## src/rtl/hood_output_driver.sv

```systemverilog
`default_nettype none
// ============================================================================
// Module   : hood_output_driver
// Brief    : Range-hood actuator driver: ramped fan PWM, gear/status LEDs,
//            blinking countdown LED and a multi-beep cleaning-reminder buzzer.
// Revision : 1.0 - initial release
// ============================================================================
module hood_output_driver #(
    parameter int         PWM_PRESCALE = 4,
    parameter int         RAMP_TICK    = 100000,
    parameter logic [7:0] DUTY_1       = 8'd85,
    parameter logic [7:0] DUTY_2       = 8'd170,
    parameter logic [7:0] DUTY_3       = 8'd255,
    parameter logic [7:0] DUTY_CLEAN   = 8'd128,
    parameter int         BLINK_HALF   = 50000000,
    parameter int         TONE_HALF    = 25000,
    parameter int         BEEP_ON      = 20000000,
    parameter int         BEEP_OFF     = 20000000,
    parameter int         BEEP_COUNT   = 3
) (
    input  logic       clk,
    input  logic       reset,
    input  logic       power_state,
    input  logic [2:0] mode,
    input  logic       countdown,
    input  logic       cleaning_reminder,
    output logic       fan_pwm,
    output logic [7:0] fan_duty,
    output logic [3:0] gear_led,
    output logic       countdown_led,
    output logic       remind_led,
    output logic       buzzer,
    output logic       mode_err
);

    localparam int c_PRE_W   = (PWM_PRESCALE > 1) ? $clog2(PWM_PRESCALE) : 1;
    localparam int c_RAMP_W  = (RAMP_TICK > 1)    ? $clog2(RAMP_TICK)    : 1;
    localparam int c_BLINK_W = (BLINK_HALF > 1)   ? $clog2(BLINK_HALF)   : 1;
    localparam int c_TONE_W  = (TONE_HALF > 1)    ? $clog2(TONE_HALF)    : 1;
    localparam int c_TMR_MAX = (BEEP_ON > BEEP_OFF) ? BEEP_ON : BEEP_OFF;
    localparam int c_TMR_W   = (c_TMR_MAX > 1)    ? $clog2(c_TMR_MAX)    : 1;
    localparam int c_BN_W    = $clog2(BEEP_COUNT + 1);

    localparam logic [c_PRE_W-1:0]   c_PRE_LAST   = c_PRE_W'(PWM_PRESCALE - 1);
    localparam logic [c_RAMP_W-1:0]  c_RAMP_LAST  = c_RAMP_W'(RAMP_TICK - 1);
    localparam logic [c_BLINK_W-1:0] c_BLINK_LAST = c_BLINK_W'(BLINK_HALF - 1);
    localparam logic [c_TONE_W-1:0]  c_TONE_LAST  = c_TONE_W'(TONE_HALF - 1);
    localparam logic [c_TMR_W-1:0]   c_ON_LAST    = c_TMR_W'(BEEP_ON - 1);
    localparam logic [c_TMR_W-1:0]   c_OFF_LAST   = c_TMR_W'(BEEP_OFF - 1);
    localparam logic [c_BN_W-1:0]    c_BEEP_TOT   = c_BN_W'(BEEP_COUNT);

    typedef enum logic [1:0] {
        S_IDLE = 2'd0,
        S_ON   = 2'd1,
        S_OFF  = 2'd2
    } state_t;

    logic                 w_clr;
    logic [7:0]           w_target;
    logic [3:0]           w_gear;
    logic                 w_illegal;
    logic                 w_rise;

    logic [7:0]           r_duty;
    logic [c_RAMP_W-1:0]  r_ramp_cnt;
    logic [c_PRE_W-1:0]   r_pre_cnt;
    logic [7:0]           r_pwm_cnt;
    logic                 r_fan_pwm;
    logic [3:0]           r_gear_led;
    logic                 r_mode_err;
    logic [c_BLINK_W-1:0] r_blink_cnt;
    logic                 r_phase;
    logic                 r_cd_led;
    logic                 r_rem_q;

    state_t               r_state,  w_state_nxt;
    logic [c_BN_W-1:0]    r_beep_n, w_beep_n_nxt;
    logic [c_TMR_W-1:0]   r_tmr,    w_tmr_nxt;
    logic [c_TONE_W-1:0]  r_tone,   w_tone_nxt;
    logic                 r_buzzer, w_buzzer_nxt;

    assign w_clr = ~reset | ~power_state;
    assign w_rise = cleaning_reminder & ~r_rem_q;

    always_comb begin
        w_target  = 8'd0;
        w_gear    = 4'b0000;
        w_illegal = 1'b0;
        case (mode)
            3'b000: ;
            3'b001: begin w_target = DUTY_1;     w_gear = 4'b0001; end
            3'b010: begin w_target = DUTY_2;     w_gear = 4'b0010; end
            3'b100: begin w_target = DUTY_3;     w_gear = 4'b0100; end
            3'b111: begin w_target = DUTY_CLEAN; w_gear = 4'b1000; end
            default: w_illegal = 1'b1;
        endcase
    end

    always_ff @(posedge clk) begin
        if (w_clr) begin
            r_duty      <= 8'd0;
            r_ramp_cnt  <= '0;
            r_pre_cnt   <= '0;
            r_pwm_cnt   <= 8'd0;
            r_fan_pwm   <= 1'b0;
            r_gear_led  <= 4'b0000;
            r_mode_err  <= 1'b0;
            r_blink_cnt <= '0;
            r_phase     <= 1'b0;
            r_cd_led    <= 1'b0;
            r_rem_q     <= 1'b0;
        end else begin
            r_gear_led <= w_gear;
            r_mode_err <= w_illegal;
            r_rem_q    <= cleaning_reminder;

            // Free-running ramp tick; a target change only affects direction.
            if (r_ramp_cnt == c_RAMP_LAST) begin
                r_ramp_cnt <= '0;
                if (r_duty < w_target) begin
                    r_duty <= r_duty + 8'd1;
                end else if (r_duty > w_target) begin
                    r_duty <= r_duty - 8'd1;
                end
            end else begin
                r_ramp_cnt <= r_ramp_cnt + c_RAMP_W'(1);
            end

            if (r_pre_cnt == c_PRE_LAST) begin
                r_pre_cnt <= '0;
                r_pwm_cnt <= r_pwm_cnt + 8'd1;
            end else begin
                r_pre_cnt <= r_pre_cnt + c_PRE_W'(1);
            end
            r_fan_pwm <= (r_duty == 8'hFF) || (r_pwm_cnt < r_duty);

            if (!countdown) begin
                r_blink_cnt <= '0;
                r_phase     <= 1'b1;
                r_cd_led    <= 1'b0;
            end else begin
                r_cd_led <= r_phase;
                if (r_blink_cnt == c_BLINK_LAST) begin
                    r_blink_cnt <= '0;
                    r_phase     <= ~r_phase;
                end else begin
                    r_blink_cnt <= r_blink_cnt + c_BLINK_W'(1);
                end
            end
        end
    end

    always_ff @(posedge clk) begin
        if (w_clr) begin
            r_state  <= S_IDLE;
            r_beep_n <= '0;
            r_tmr    <= '0;
            r_tone   <= '0;
            r_buzzer <= 1'b0;
        end else begin
            r_state  <= w_state_nxt;
            r_beep_n <= w_beep_n_nxt;
            r_tmr    <= w_tmr_nxt;
            r_tone   <= w_tone_nxt;
            r_buzzer <= w_buzzer_nxt;
        end
    end

    always_comb begin
        w_state_nxt  = r_state;
        w_beep_n_nxt = r_beep_n;
        w_tmr_nxt    = r_tmr;
        w_tone_nxt   = r_tone;
        w_buzzer_nxt = r_buzzer;
        // A dropped reminder silences the alert from any state.
        if (!cleaning_reminder) begin
            w_state_nxt  = S_IDLE;
            w_buzzer_nxt = 1'b0;
        end else begin
            case (r_state)
                S_IDLE: begin
                    w_buzzer_nxt = 1'b0;
                    if (w_rise) begin
                        w_state_nxt  = S_ON;
                        w_beep_n_nxt = '0;
                        w_tmr_nxt    = '0;
                        w_tone_nxt   = '0;
                    end
                end
                S_ON: begin
                    if (r_tmr == c_ON_LAST) begin
                        w_state_nxt  = S_OFF;
                        w_buzzer_nxt = 1'b0;
                        w_tmr_nxt    = '0;
                    end else begin
                        w_tmr_nxt = r_tmr + c_TMR_W'(1);
                        if (r_tone == c_TONE_LAST) begin
                            w_tone_nxt   = '0;
                            w_buzzer_nxt = ~r_buzzer;
                        end else begin
                            w_tone_nxt = r_tone + c_TONE_W'(1);
                        end
                    end
                end
                S_OFF: begin
                    w_buzzer_nxt = 1'b0;
                    if (r_tmr == c_OFF_LAST) begin
                        w_tmr_nxt    = '0;
                        w_beep_n_nxt = r_beep_n + c_BN_W'(1);
                        if (w_beep_n_nxt == c_BEEP_TOT) begin
                            w_state_nxt = S_IDLE;
                        end else begin
                            w_state_nxt = S_ON;
                            w_tone_nxt  = '0;
                        end
                    end else begin
                        w_tmr_nxt = r_tmr + c_TMR_W'(1);
                    end
                end
                default: begin
                    w_state_nxt  = S_IDLE;
                    w_buzzer_nxt = 1'b0;
                end
            endcase
        end
    end

    assign fan_pwm       = r_fan_pwm;
    assign fan_duty      = r_duty;
    assign gear_led      = r_gear_led;
    assign countdown_led = r_cd_led;
    assign remind_led    = r_rem_q;
    assign buzzer        = r_buzzer;
    assign mode_err      = r_mode_err;

endmodule
`default_nettype wire

```

## config.mk

```make
export PLATFORM = asap7
export DESIGN_NAME = hood_output_driver
export DESIGN_NICKNAME = d
export VERILOG_FILES = /design/src/rtl/hood_output_driver.sv
export SDC_FILE = /design/constraint.sdc
export NUM_CORES = 1
export LEC_CHECK = 0
export BUFFER_PORTS_ARGS = -buffer_cell BUFx3_ASAP7_75t_R
export CORE_MARGIN = 2
export CORE_UTILIZATION = 50
export CORNER = TC
export CTS_BUF_LIST = BUFx16f_ASAP7_75t_R
export DETAILED_ROUTE_END_ITERATION = 10
export PLACE_DENSITY = 0.69
export REMOVE_ABC_BUFFERS = 1
export SLEW_MARGIN = 20
export SYNTH_ARGS = -nofsm -noshare
export SYNTH_HDL_FRONTEND = slang
export SYNTH_SLANG_ARGS = --single-unit
```

## constraint.sdc

```tcl
# times in ps, capacitances in fF
create_clock -name clk -period 756 [get_ports clk]
set_input_delay 75.6 -clock clk [delete_from_list [all_inputs] [get_ports clk]]
set_output_delay 75.6 -clock clk [all_outputs]
set_load 2 [all_outputs]
```

==> flow_metrics.tcl, run 1 <==
set metrics [dict create \
    status "finished, final reports clean" \
    yosysWarnings 1 \
    portBuffers 24 \
    arrival_ps 583 \
    pwr-share-clk_pct 57.2 \
    m2_length_um 547 \
    synth_flop_cell "DFFHQNx1" \
    clkLatencyLatePin_ps 59 \
    min_period_ps 532 \
    synth_area_um2 80.3 \
    finalCritPeriodShare_pct 70.4 \
    crit_chain "INVx1 -> OR3x1 -> OA211x2 -> AOI22x1 -> AO32x1 -> NOR2x1 -> FAx1 -> INVx1 -> OR3x1 -> NOR3x1 -> OA21x2 -> XNOR2x2 -> AND2x2" \
    r2r-start "fan_duty[6]$_SDFFE_PP0P_" \
    final_common_cell "DFFHQNx1" \
    first_pass_iters 2 \
    rr_endpoint "fan_duty[4]$_SDFFE_PP0P_" \
    setup_ws_ps 224 \
    drv_slew 0 \
    cp-endpoint "fan_duty[4]$_SDFFE_PP0P_" \
    n_fill_cell 798 \
    cts-root-buf "BUFx16f" \
    diodes 0 \
    routedWlPerCell_um 1.69 \
    clk_pin_slew_worst_paths_ps 10 \
    die_w_um 16.7 \
    relSlewSlack_pct 46.7 \
    fmax_ghz 1.88 \
    cts.sinks 115 \
    yosys.cell_types.count 30 \
    postCtsSetupBuffers 0 \
    io_pins 25 \
    pwr-share-seq_pct 39.0 \
    path_delay_family "simple AND/OR/NAND/NOR gates" \
    cpPeakStageDelay_ps 80 \
    power_switching_w 0.0000978 \
    fin_area_um2 90.8 \
    cts_hold_buf 0 \
    dieArea_um2 278 \
    ys_seq_area_share_pct 41.8 \
    startpoint_type "register" \
    num_rows 46 \
    crit_slowest_cell "DFFHQNx1" \
    grtUsageTotal_pct 5.67 \
    wl_m4_um 79 \
    drc 0 \
    syn2layout_area_growth_pct 13.0 \
    post-dp-hpwl_um 893 \
    p_leak_nw 86.5 \
    numCtsBuffers 17 \
    required_ps 807 \
    setup_viol 0 \
    place_area_um2 83.7 \
    ctsLongestPathBuffers 2 \
    p_comb_share_pct 3.8 \
    pre_cts_ws_ps 228 \
    switching_share_pct 20.7 \
    initial_utilization_pct 51.4 \
    cts_htree_levels 4 \
    ff_latch_area_um2 33.5 \
    cts_resized 0 \
    drt.antenna.violating_nets 0 \
    r2r_cells 13 \
    skew_ps 6.97 \
    crit_fanout 9 \
    hold_ws_ps 30.9 \
    worst_pin_slew_ps 170 \
    powerDensity_mw_per_mm2 5210 \
    crit_cells 13 \
    drt_iter0_drc 134 \
    grt_start_max_net_pins 36 \
    dr_wl_m3_um 605 \
    netlist_instances 611 \
    multi_input_area_um2 43.5 \
    ys_ff_latch 115 \
    startpoint "fan_duty[6]$_SDFFE_PP0P_" \
    drive_above_1_share_pct 26.6 \
    num_vias 5182 \
    critPathBufInv 2 \
    synthArstFlopShare_pct 0 \
    fp.dieH_um 16.7 \
    critPathKind "register to register" \
    p_int_w 0.000374 \
    ir_drop_mv 1.93 \
    reg2reg_slack_ps 224 \
    synth.avg_cell_area_um2 0.131 \
    drv_cap 0 \
    final_util_pct 58.1 \
    overflow 0 \
    drt-total-wl_um 1250 \
    grt_setup_unrepaired "false" \
    min_path_type "primary input to register" \
    tritoncts "built" \
    cp-end-kind "register" \
    tns_ps 0 \
    grt_pass1_wl_um 2170 \
    nNetsFinal 644 \
    final_cell_mix "DFFHQNx1, AND3x1, NAND2x1, OR3x1, INVx1" \
    place_congestion 0.564 \
    grt_pass1_vias 4891 \
    vias_per_cell 7.01 \
    hold_viol 0 \
    core-area_um2 156 \
]
## layout make-up
class / count / share of cell area, %
inverter: 42 / 2.02
sequential: 115 / 36.9
clock inverter: 11 / 0.723
tap: 92 / 2.96
multi-input combinational: 435 / 48.0
timing repair buffer: 24 / 2.31
clock buffer: 20 / 7.07
## synthesized netlist by cell type, types with 4 or more instances
cell type | n | share of area, %
DFFHQNx1 | 115 | 42
AO21x1 | 9 | 0.98
OA21x2 | 15 | 1.9
NOR2x1 | 15 | 1.6
AND3x1 | 90 | 9.8
OR3x1 | 47 | 5.1
AOI22x1 | 4 | 0.73
OAI21x1 | 23 | 3.3
AND2x2 | 33 | 3.6
OR5x1 | 11 | 1.6
AOI21x1 | 10 | 1.5
NAND2x1 | 65 | 7.1
MAJx2 | 6 | 0.98
OR2x2 | 32 | 3.5
OA211x2 | 5 | 0.73
NOR3x1 | 4 | 0.80
AND4x1 | 12 | 1.5
OR4x1 | 17 | 2.2
BUFx2 | 19 | 1.7
XNOR2x2 | 11 | 2.2
XOR2x2 | 15 | 3.0
INVx1 | 42 | 2.3
## registers in the layout, indices dropped and copies added (netlist names), 2 cells and up
register     count
r_blink_cnt     26
r_tmr           25
r_ramp_cnt      17
r_tone          15
fan_duty         8
r_pwm_cnt        8
gear_led         4
r_beep_n         2
r_pre_cnt        2
r_state          2
## routing by layer
metal  global-route usage [%]  part of all wire [%]  vias up
M3                       10.8                    48      186
M2                       13.0                    44     2807
M4                       2.31                   6.3       22
M7                          0                     0        -
M1                          -                     -     2167
M6                          0                     0        0
M5                       1.43                   1.4        0
## how the worst min path moves through the flow
stage | from | end | slack [ps] | depth (start not counted)
final | countdown | r_phase$_SDFFE_PP0P_ | 31 | 2
after global routing | countdown | r_phase$_SDFFE_PP0P_ | 29 | 2
after CTS | countdown | r_phase$_SDFFE_PP0P_ | 30 | 2
after detailed placement | r_phase$_SDFFE_PP0P_ | countdown_led$_SDFF_PP0_ | 65 | 2
after global placement | r_phase$_SDFFE_PP0P_ | countdown_led$_SDFF_PP0_ | 65 | 2
after floorplan | r_phase$_SDFFE_PP0P_ | countdown_led$_SDFF_PP0_ | 63 | 2
## stage by stage
| stage | total power (W) | std cells |
|---|---|---|
| after global routing | 0.000483 | 739 |
| after detailed placement | 0.000206 | 708 |
| after floorplan | 0.000203 | 592 |
| after global placement | 0.000206 | 708 |
| final | 0.000472 | 739 |
| after CTS | 0.000475 | 739 |
## logic make-up after synthesis
group	Yosys count	synth area share, %
adders and majority gates	7	1.23
buffers and inverters	61	4.01
DFF	115	41.8
and+or+nand+nor	327	37.0
AOI/OAI and AO/OA	75	10.8
xor gates and xnor gates	26	5.19
## power groups by stage
stage / Clock [W] / Sequential (W) / Combinational, W
after global placement: 0 / 0.000188 / 0.0000179
after global routing: 0.000280 / 0.000184 / 0.0000191
after detailed placement: 0 / 0.000188 / 0.0000181
after CTS: 0.000273 / 0.000184 / 0.0000182
final: 0.000270 / 0.000184 / 0.0000181
after floorplan: 0 / 0.000188 / 0.0000143
(Power assumes the default switching activity.)
==> run 2: changes to the inputs <==
--- a/config.mk
+++ b/config.mk
@@ -11,7 +11,7 @@
 export CORNER = TC
 export CTS_BUF_LIST = BUFx16f_ASAP7_75t_R
 export DETAILED_ROUTE_END_ITERATION = 10
-export PLACE_DENSITY = 0.69
+export PLACE_DENSITY = 0.71
 export REMOVE_ABC_BUFFERS = 1
 export SLEW_MARGIN = 20
 export SYNTH_ARGS = -nofsm -noshare
==> constraint.sdc (replaced) <==
# times in ps, capacitances in fF
create_clock -name clk -period 430 [get_ports clk]
set_input_delay 43 -clock clk [delete_from_list [all_inputs] [get_ports clk]]
set_output_delay 43 -clock clk [all_outputs]
set_load 2 [all_outputs]
==> run 2 against run 1 <==
Combinational power rose by 97%; critical path type unchanged; critical endpoint is now r_tone[11]$_SDFFE_PP0P_; first-iteration DRC count rose by 34%; hold slack got worse by 25 ps; global-route usage rose by 0.32 points; clock power rose by 60%; sequential share of layout area fell by 2.0 points; the run now ends with setup timing unresolved.
==> flow_metrics.tcl, run 2 (synthesis gave the netlist of run 1 again) <==
set metrics [dict create \
    status "finished, violations left" \
    failed_checks "setup timing" \
    holdPathEnd "r_pre_cnt[0]$_SDFF_PP0_" \
    p_leak_nw 98.8 \
    hold_ws_ps 5.52 \
    drv_cap 0 \
    drt-total-wl_um 1340 \
    place_congestion 0.546 \
    hp-start "reset" \
    grt_start_max_net_pins 32 \
    num_rows 46 \
    numCtsBuffers 17 \
    first_pass_iters 4 \
    powerDensity_mw_per_mm2 8240 \
    min_period_ps 435 \
    setup_ws_ps -4.78 \
    fin_area_um2 96.1 \
    ctsLongestPathBuffers 2 \
    required_ps 474 \
    cts_htree_levels 4 \
    fmax_ghz 2.30 \
    initial_utilization_pct 51.4 \
    rr_endpoint "r_tone[11]$_SDFFE_PP0P_" \
    relSlewSlack_pct 47.7 \
    clk_pin_slew_worst_paths_ps 10 \
    vias_per_cell 6.89 \
    io_pins 25 \
    post-dp-hpwl_um 964 \
    cts-root-buf "BUFx16f" \
    setup_viol 2 \
    num_vias 5544 \
    drive_above_1_share_pct 33.7 \
    core-area_um2 156 \
    largestRegisters "r_blink_cnt x26, r_tmr x25, r_ramp_cnt x17" \
    tns_ps -8.69 \
    grtUsageTotal_pct 5.98 \
    drt_iter0_drc 179 \
    grt_pass1_wl_um 2260 \
    hold_viol 0 \
    crit_fanout 4 \
    drv_slew 0 \
    r2r_cells 9 \
    clkLatencyLatePin_ps 60 \
    dieArea_um2 278 \
    dp_cells 765 \
    critPathKind "register to register" \
    overflow 0 \
    whs_path_depth 2 \
    cts.sinks 115 \
    final_cell_mix "DFFHQNx1, AND3x1, BUFx3, NAND2x1, OR3x1" \
    nNetsFinal 711 \
    fin_cells 805 \
    largest_register_ffs 26 \
    skew_ps 7.52 \
    power.total_w 0.000792 \
    min_path_type "primary input to register" \
    r2r-start "r_tmr[7]$_SDFFE_PP0P_" \
    ir_drop_mv 3.05 \
    cp-end-kind "register" \
    startpoint_type "register" \
    grt_setup_unrepaired "true" \
    routedWlPerCell_um 1.66 \
    worst_pin_slew_ps 167 \
    place_area_um2 88.7 \
    syn2layout_area_growth_pct 19.6 \
    drc 0 \
    grt_pass1_vias 5193 \
    finalCritPeriodShare_pct 101 \
    arrival_ps 478 \
    die_w_um 16.7 \
    fp.dieH_um 16.7 \
    portBuffers 24 \
    tritoncts "built" \
    regMostFlops "r_blink_cnt" \
    diodes 0 \
    final_common_cell "DFFHQNx1" \
    reg2reg_slack_ps -5 \
    drt.antenna.violating_nets 0 \
]
## run 2: cell count changes in the layout (fill, tap and decap cells not counted), sizes merged
cell and delta:
INV +2, BUF +64
## run 2: worst max-delay path: stages (launching register included)
cell and delay (ps):
DFFHQNx1 52, OR5x1 54, OR5x1 53, OR4x1 43, AO221x1 36, OR5x1 52
OR4x1 43, OR2x2 31, XOR2x2 35, AND2x2 19
## run 2: worst max-delay path by stage
| stage | from | end |
|---|---|---|
| final | r_tmr[7]$_SDFFE_PP0P_ | r_tone[11]$_SDFFE_PP0P_ |
| after global routing | r_tmr[7]$_SDFFE_PP0P_ | r_tone[11]$_SDFFE_PP0P_ |
| after CTS | r_tmr[3]$_SDFFE_PP0P_ | r_tone[14]$_SDFFE_PP0P_ |
| after detailed placement | r_tmr[7]$_SDFFE_PP0P_ | r_tone[11]$_SDFFE_PP0P_ |
| after global placement | r_tmr[7]$_SDFFE_PP0P_ | r_tone[11]$_SDFFE_PP0P_ |
| after floorplan | fan_duty[6]$_SDFFE_PP0P_ | fan_duty[4]$_SDFFE_PP0P_ |
## run 2: power by group
part	internal [W]	leakage, nW	switching [W]	total [W]
combinational	0.0000162	64.0	0.0000195	0.0000357
clock	0.000278	9.59	0.000154	0.000433
sequential	0.000322	25.2	0.00000101	0.000323
total	0.000617	98.8	0.000175	0.000792
## run 2: cell type report
type / count / area [um2]
Clock buffer: 17 / 5.45
Clock inverter: 13 / 0.889
Fill cell: 796 / 60.2
Inverter: 42 / 1.84
Multi-Input combinational cell: 435 / 43.6
Sequential cell: 115 / 33.5
Tap cell: 92 / 2.68
Timing Repair Buffer: 91 / 8.06
## run 2: timing repair
action	4_1_cts	5_1_grt
gates resized for setup	0	2
setup buffers	4	5
hold buffers	1	0
endpoints found under the hold margin	1	0
setup endpoints to repair	4	6
pin swaps	7	8
## run 2: per-stage QoR
| stage | util [%] | worst slack (ps) |
|---|---|---|
| 2_1_floorplan | - | -60.9 |
| 3_3_place_gp | 56.8 | -14.8 |
| 3_5_place_dp | 56.8 | -21.1 |
| 4_1_cts | 61.1 | -10.4 |
| 5_1_grt | 61.5 | -14.2 |
| 6_report | 61.5 | -4.78 |
## run 2: metal layers
metal | up-vias | part of all wire (%) | wire (um) | global-route usage [%]
M3 | 221 | 48 | 642 | 11.5
M6 | 0 | 0 | 0 | 0
M4 | 27 | 7.5 | 101 | 2.50
M5 | 0 | 1.3 | 18 | 1.51
M2 | 2996 | 43 | 576 | 13.6
M1 | 2300 | - | - | -
M7 | - | 0 | 0 | 0
==> run 3: changes to the inputs <==
--- a/config.mk
+++ b/config.mk
@@ -6,7 +6,7 @@
 export NUM_CORES = 1
 export LEC_CHECK = 0
 export BUFFER_PORTS_ARGS = -buffer_cell BUFx3_ASAP7_75t_R
-export CORE_MARGIN = 2
+export CORE_MARGIN = 1
 export CORE_UTILIZATION = 50
 export CORNER = TC
 export CTS_BUF_LIST = BUFx16f_ASAP7_75t_R
==> run 3 against run 2 <==
First-iteration DRC count down 33%; worst setup slack better by 2.6 ps; register-to-register slack better by 3 ps; combinational power is essentially flat; sequential share of layout area rose by 0.17 points; clock power shrank 3%; critical endpoint is now r_tone[14]$_SDFFE_PP0P_; maximum frequency grew 0.60%; the flow still finishes with violations (setup timing); via count shrank 1.4%; clock skew increased by 2.2 ps; die area decreased by 23%; sequential cell count is the same; hold slack got worse by 1.6 ps.
==> flow_metrics.tcl, run 3 (synthesis gave the netlist of run 1 again) <==
set metrics [dict create \
    ff_latch_area_um2 33.5 \
    grtUsageTotal_pct 7.83 \
    nNetsFinal 709 \
    n_fill_cell 770 \
    num_vias 5465 \
    critPathKind "register to register" \
    hold_viol 0 \
    p_leak_nw 97.6 \
    drt-total-wl_um 1310 \
    min_period_ps 432 \
    diodes 0 \
    num_rows 46 \
    final_util_pct 60.9 \
    cts_resized 0 \
    final_common_cell "DFFHQNx1" \
    powerDensity_mw_per_mm2 8160 \
    dieArea_um2 215 \
    place_area_um2 88.9 \
    clk_pin_slew_worst_paths_ps 10 \
    numCtsBuffers 17 \
    startpoint_type "register" \
    largestRegisters "r_blink_cnt x26, r_tmr x25, r_ramp_cnt x17" \
    crit_fanout 3 \
    m2_length_um 554 \
    p_int_w 0.000614 \
    io_pins 25 \
    core-area_um2 157 \
    drv_cap 0 \
    cts.sinks 115 \
    hold_ws_ps 3.91 \
    power.total_w 0.000780 \
    first_pass_iters 3 \
    wl_m4_um 79 \
    grt_pass1_vias 5312 \
    skew_ps 9.73 \
    drv_slew 0 \
    pwr-share-seq_pct 41.5 \
    portBuffers 24 \
    cp-end-kind "register" \
    cts-root-buf "BUFx16f" \
    failed_checks "setup timing" \
    status "finished, violations left" \
    pwr-share-clk_pct 54.0 \
    vias_per_cell 6.79 \
    overflow 0 \
    fp.dieH_um 14.7 \
    tritoncts "built" \
    drc 0 \
    initial_utilization_pct 51.2 \
    grt_start_max_net_pins 35 \
    relSlewSlack_pct 46.3 \
    arrival_ps 485 \
    final_cell_mix "DFFHQNx1, AND3x1, BUFx3, NAND2x1, INVx1" \
    ctsLongestPathBuffers 2 \
    fmax_ghz 2.31 \
    finalCritPeriodShare_pct 101 \
    p_comb_share_pct 4.6 \
    power_switching_w 0.000166 \
    ir_drop_mv 2.87 \
    cts_htree_levels 4 \
    die_w_um 14.7 \
    worst_pin_slew_ps 172 \
    routedWlPerCell_um 1.63 \
    largest_register_ffs 26 \
    fin_area_um2 95.6 \
    switching_share_pct 21.3 \
    syn2layout_area_growth_pct 19.1 \
    post-dp-hpwl_um 934 \
    setup_viol 1 \
    dr_wl_m3_um 653 \
    setup_ws_ps -2.20 \
    multi_input_area_um2 43.5 \
    regMostFlops "r_blink_cnt" \
    required_ps 483 \
    top_layer "M5" \
    grt_setup_unrepaired "true" \
    drive_above_1_share_pct 32.8 \
    reg2reg_slack_ps -2 \
    place_congestion 0.529 \
    clkLatencyLatePin_ps 61 \
    grt_pass1_wl_um 2240 \
    drt_iter0_drc 120 \
    min_path_type "primary input to register" \
    drt.antenna.violating_nets 0 \
]
-- run 3: cell count changes in the layout (fill, tap and decap cells not counted), sizes merged --
cell	before	now
BUF	108	106
INV	55	57
-- run 3: metrics by stage --
| step | cells | setup TNS (ps) | worst slack [ps] |
|---|---|---|---|
| 6_report | 805 | -2.20 | -2.20 |
| 5_1_grt | 805 | -20.9 | -13.3 |
| 4_1_cts | 803 | -6.34 | -5.68 |
| 3_5_place_dp | 768 | -33.8 | -14.8 |
| 3_3_place_gp | 768 | -15.6 | -9.17 |
| 2_1_floorplan | 592 | -286 | -60.9 |
-- run 3: layout make-up --
cell class	count	share of cell area (%)
clock buffers	17	5.70
clock inverters	15	0.824
inverters	42	1.92
multi-input cells	435	45.5
flip-flops and latches	115	35.1
well taps	92	2.81
repair buffers	89	8.13
-- run 3: path summary, 6_finish.rpt --
path / from / endpoint / depth (start not counted)
setup / recovery: r_tmr[3]$_SDFFE_PP0P_ / r_tone[14]$_SDFFE_PP0P_ / 10
hold / removal: reset / r_pre_cnt[0]$_SDFF_PP0_ / 2
setup reg to reg: r_tmr[3]$_SDFFE_PP0P_ / r_tone[14]$_SDFFE_PP0P_ / 10
hold reg to reg: r_phase$_SDFFE_PP0P_ / countdown_led$_SDFF_PP0_ / 2
-- run 3: worst max-delay path, cell delays in order, from the launching register on --
cell,delay (ps)
DFFHQNx1,51
OR5x1,53
OR5x1,50
OR4x1,44
AO221x1,38
OR5x1,53
BUFx3,23
OR4x1,44
NOR2x1,15
XNOR2x2,36
AND2x2,19
-- run 3: power by group through the flow --
| stage | clock network, W | logic [W] | registers (W) |
|---|---|---|---|
| finish | 0.000421 | 0.0000356 | 0.000324 |
| global route | 0.000437 | 0.0000372 | 0.000323 |
| CTS | 0.000425 | 0.0000354 | 0.000324 |
| detailed placement | 0 | 0.0000350 | 0.000331 |
| global placement | 0 | 0.0000346 | 0.000331 |
| floorplan | 0 | 0.0000252 | 0.000331 |
-- run 3: what timing repair did --
action                                  in CTS  in global routing
setup buffers                                3                  1
pin swaps                                    8                  1
hold buffers                                 0                  1
endpoints found under the setup margin       4                  3
hold endpoints to repair                     0                  1
-- run 3: per-layer routing --
| metal | up-vias | GRT usage, % |
|---|---|---|
| M6 | 0 | 0 |
| M7 | - | 0 |
| M5 | 0 | 2.33 |
| M1 | 2298 | - |
| M3 | 179 | 15.6 |
| M2 | 2963 | 17.6 |
| M4 | 25 | 2.66 |
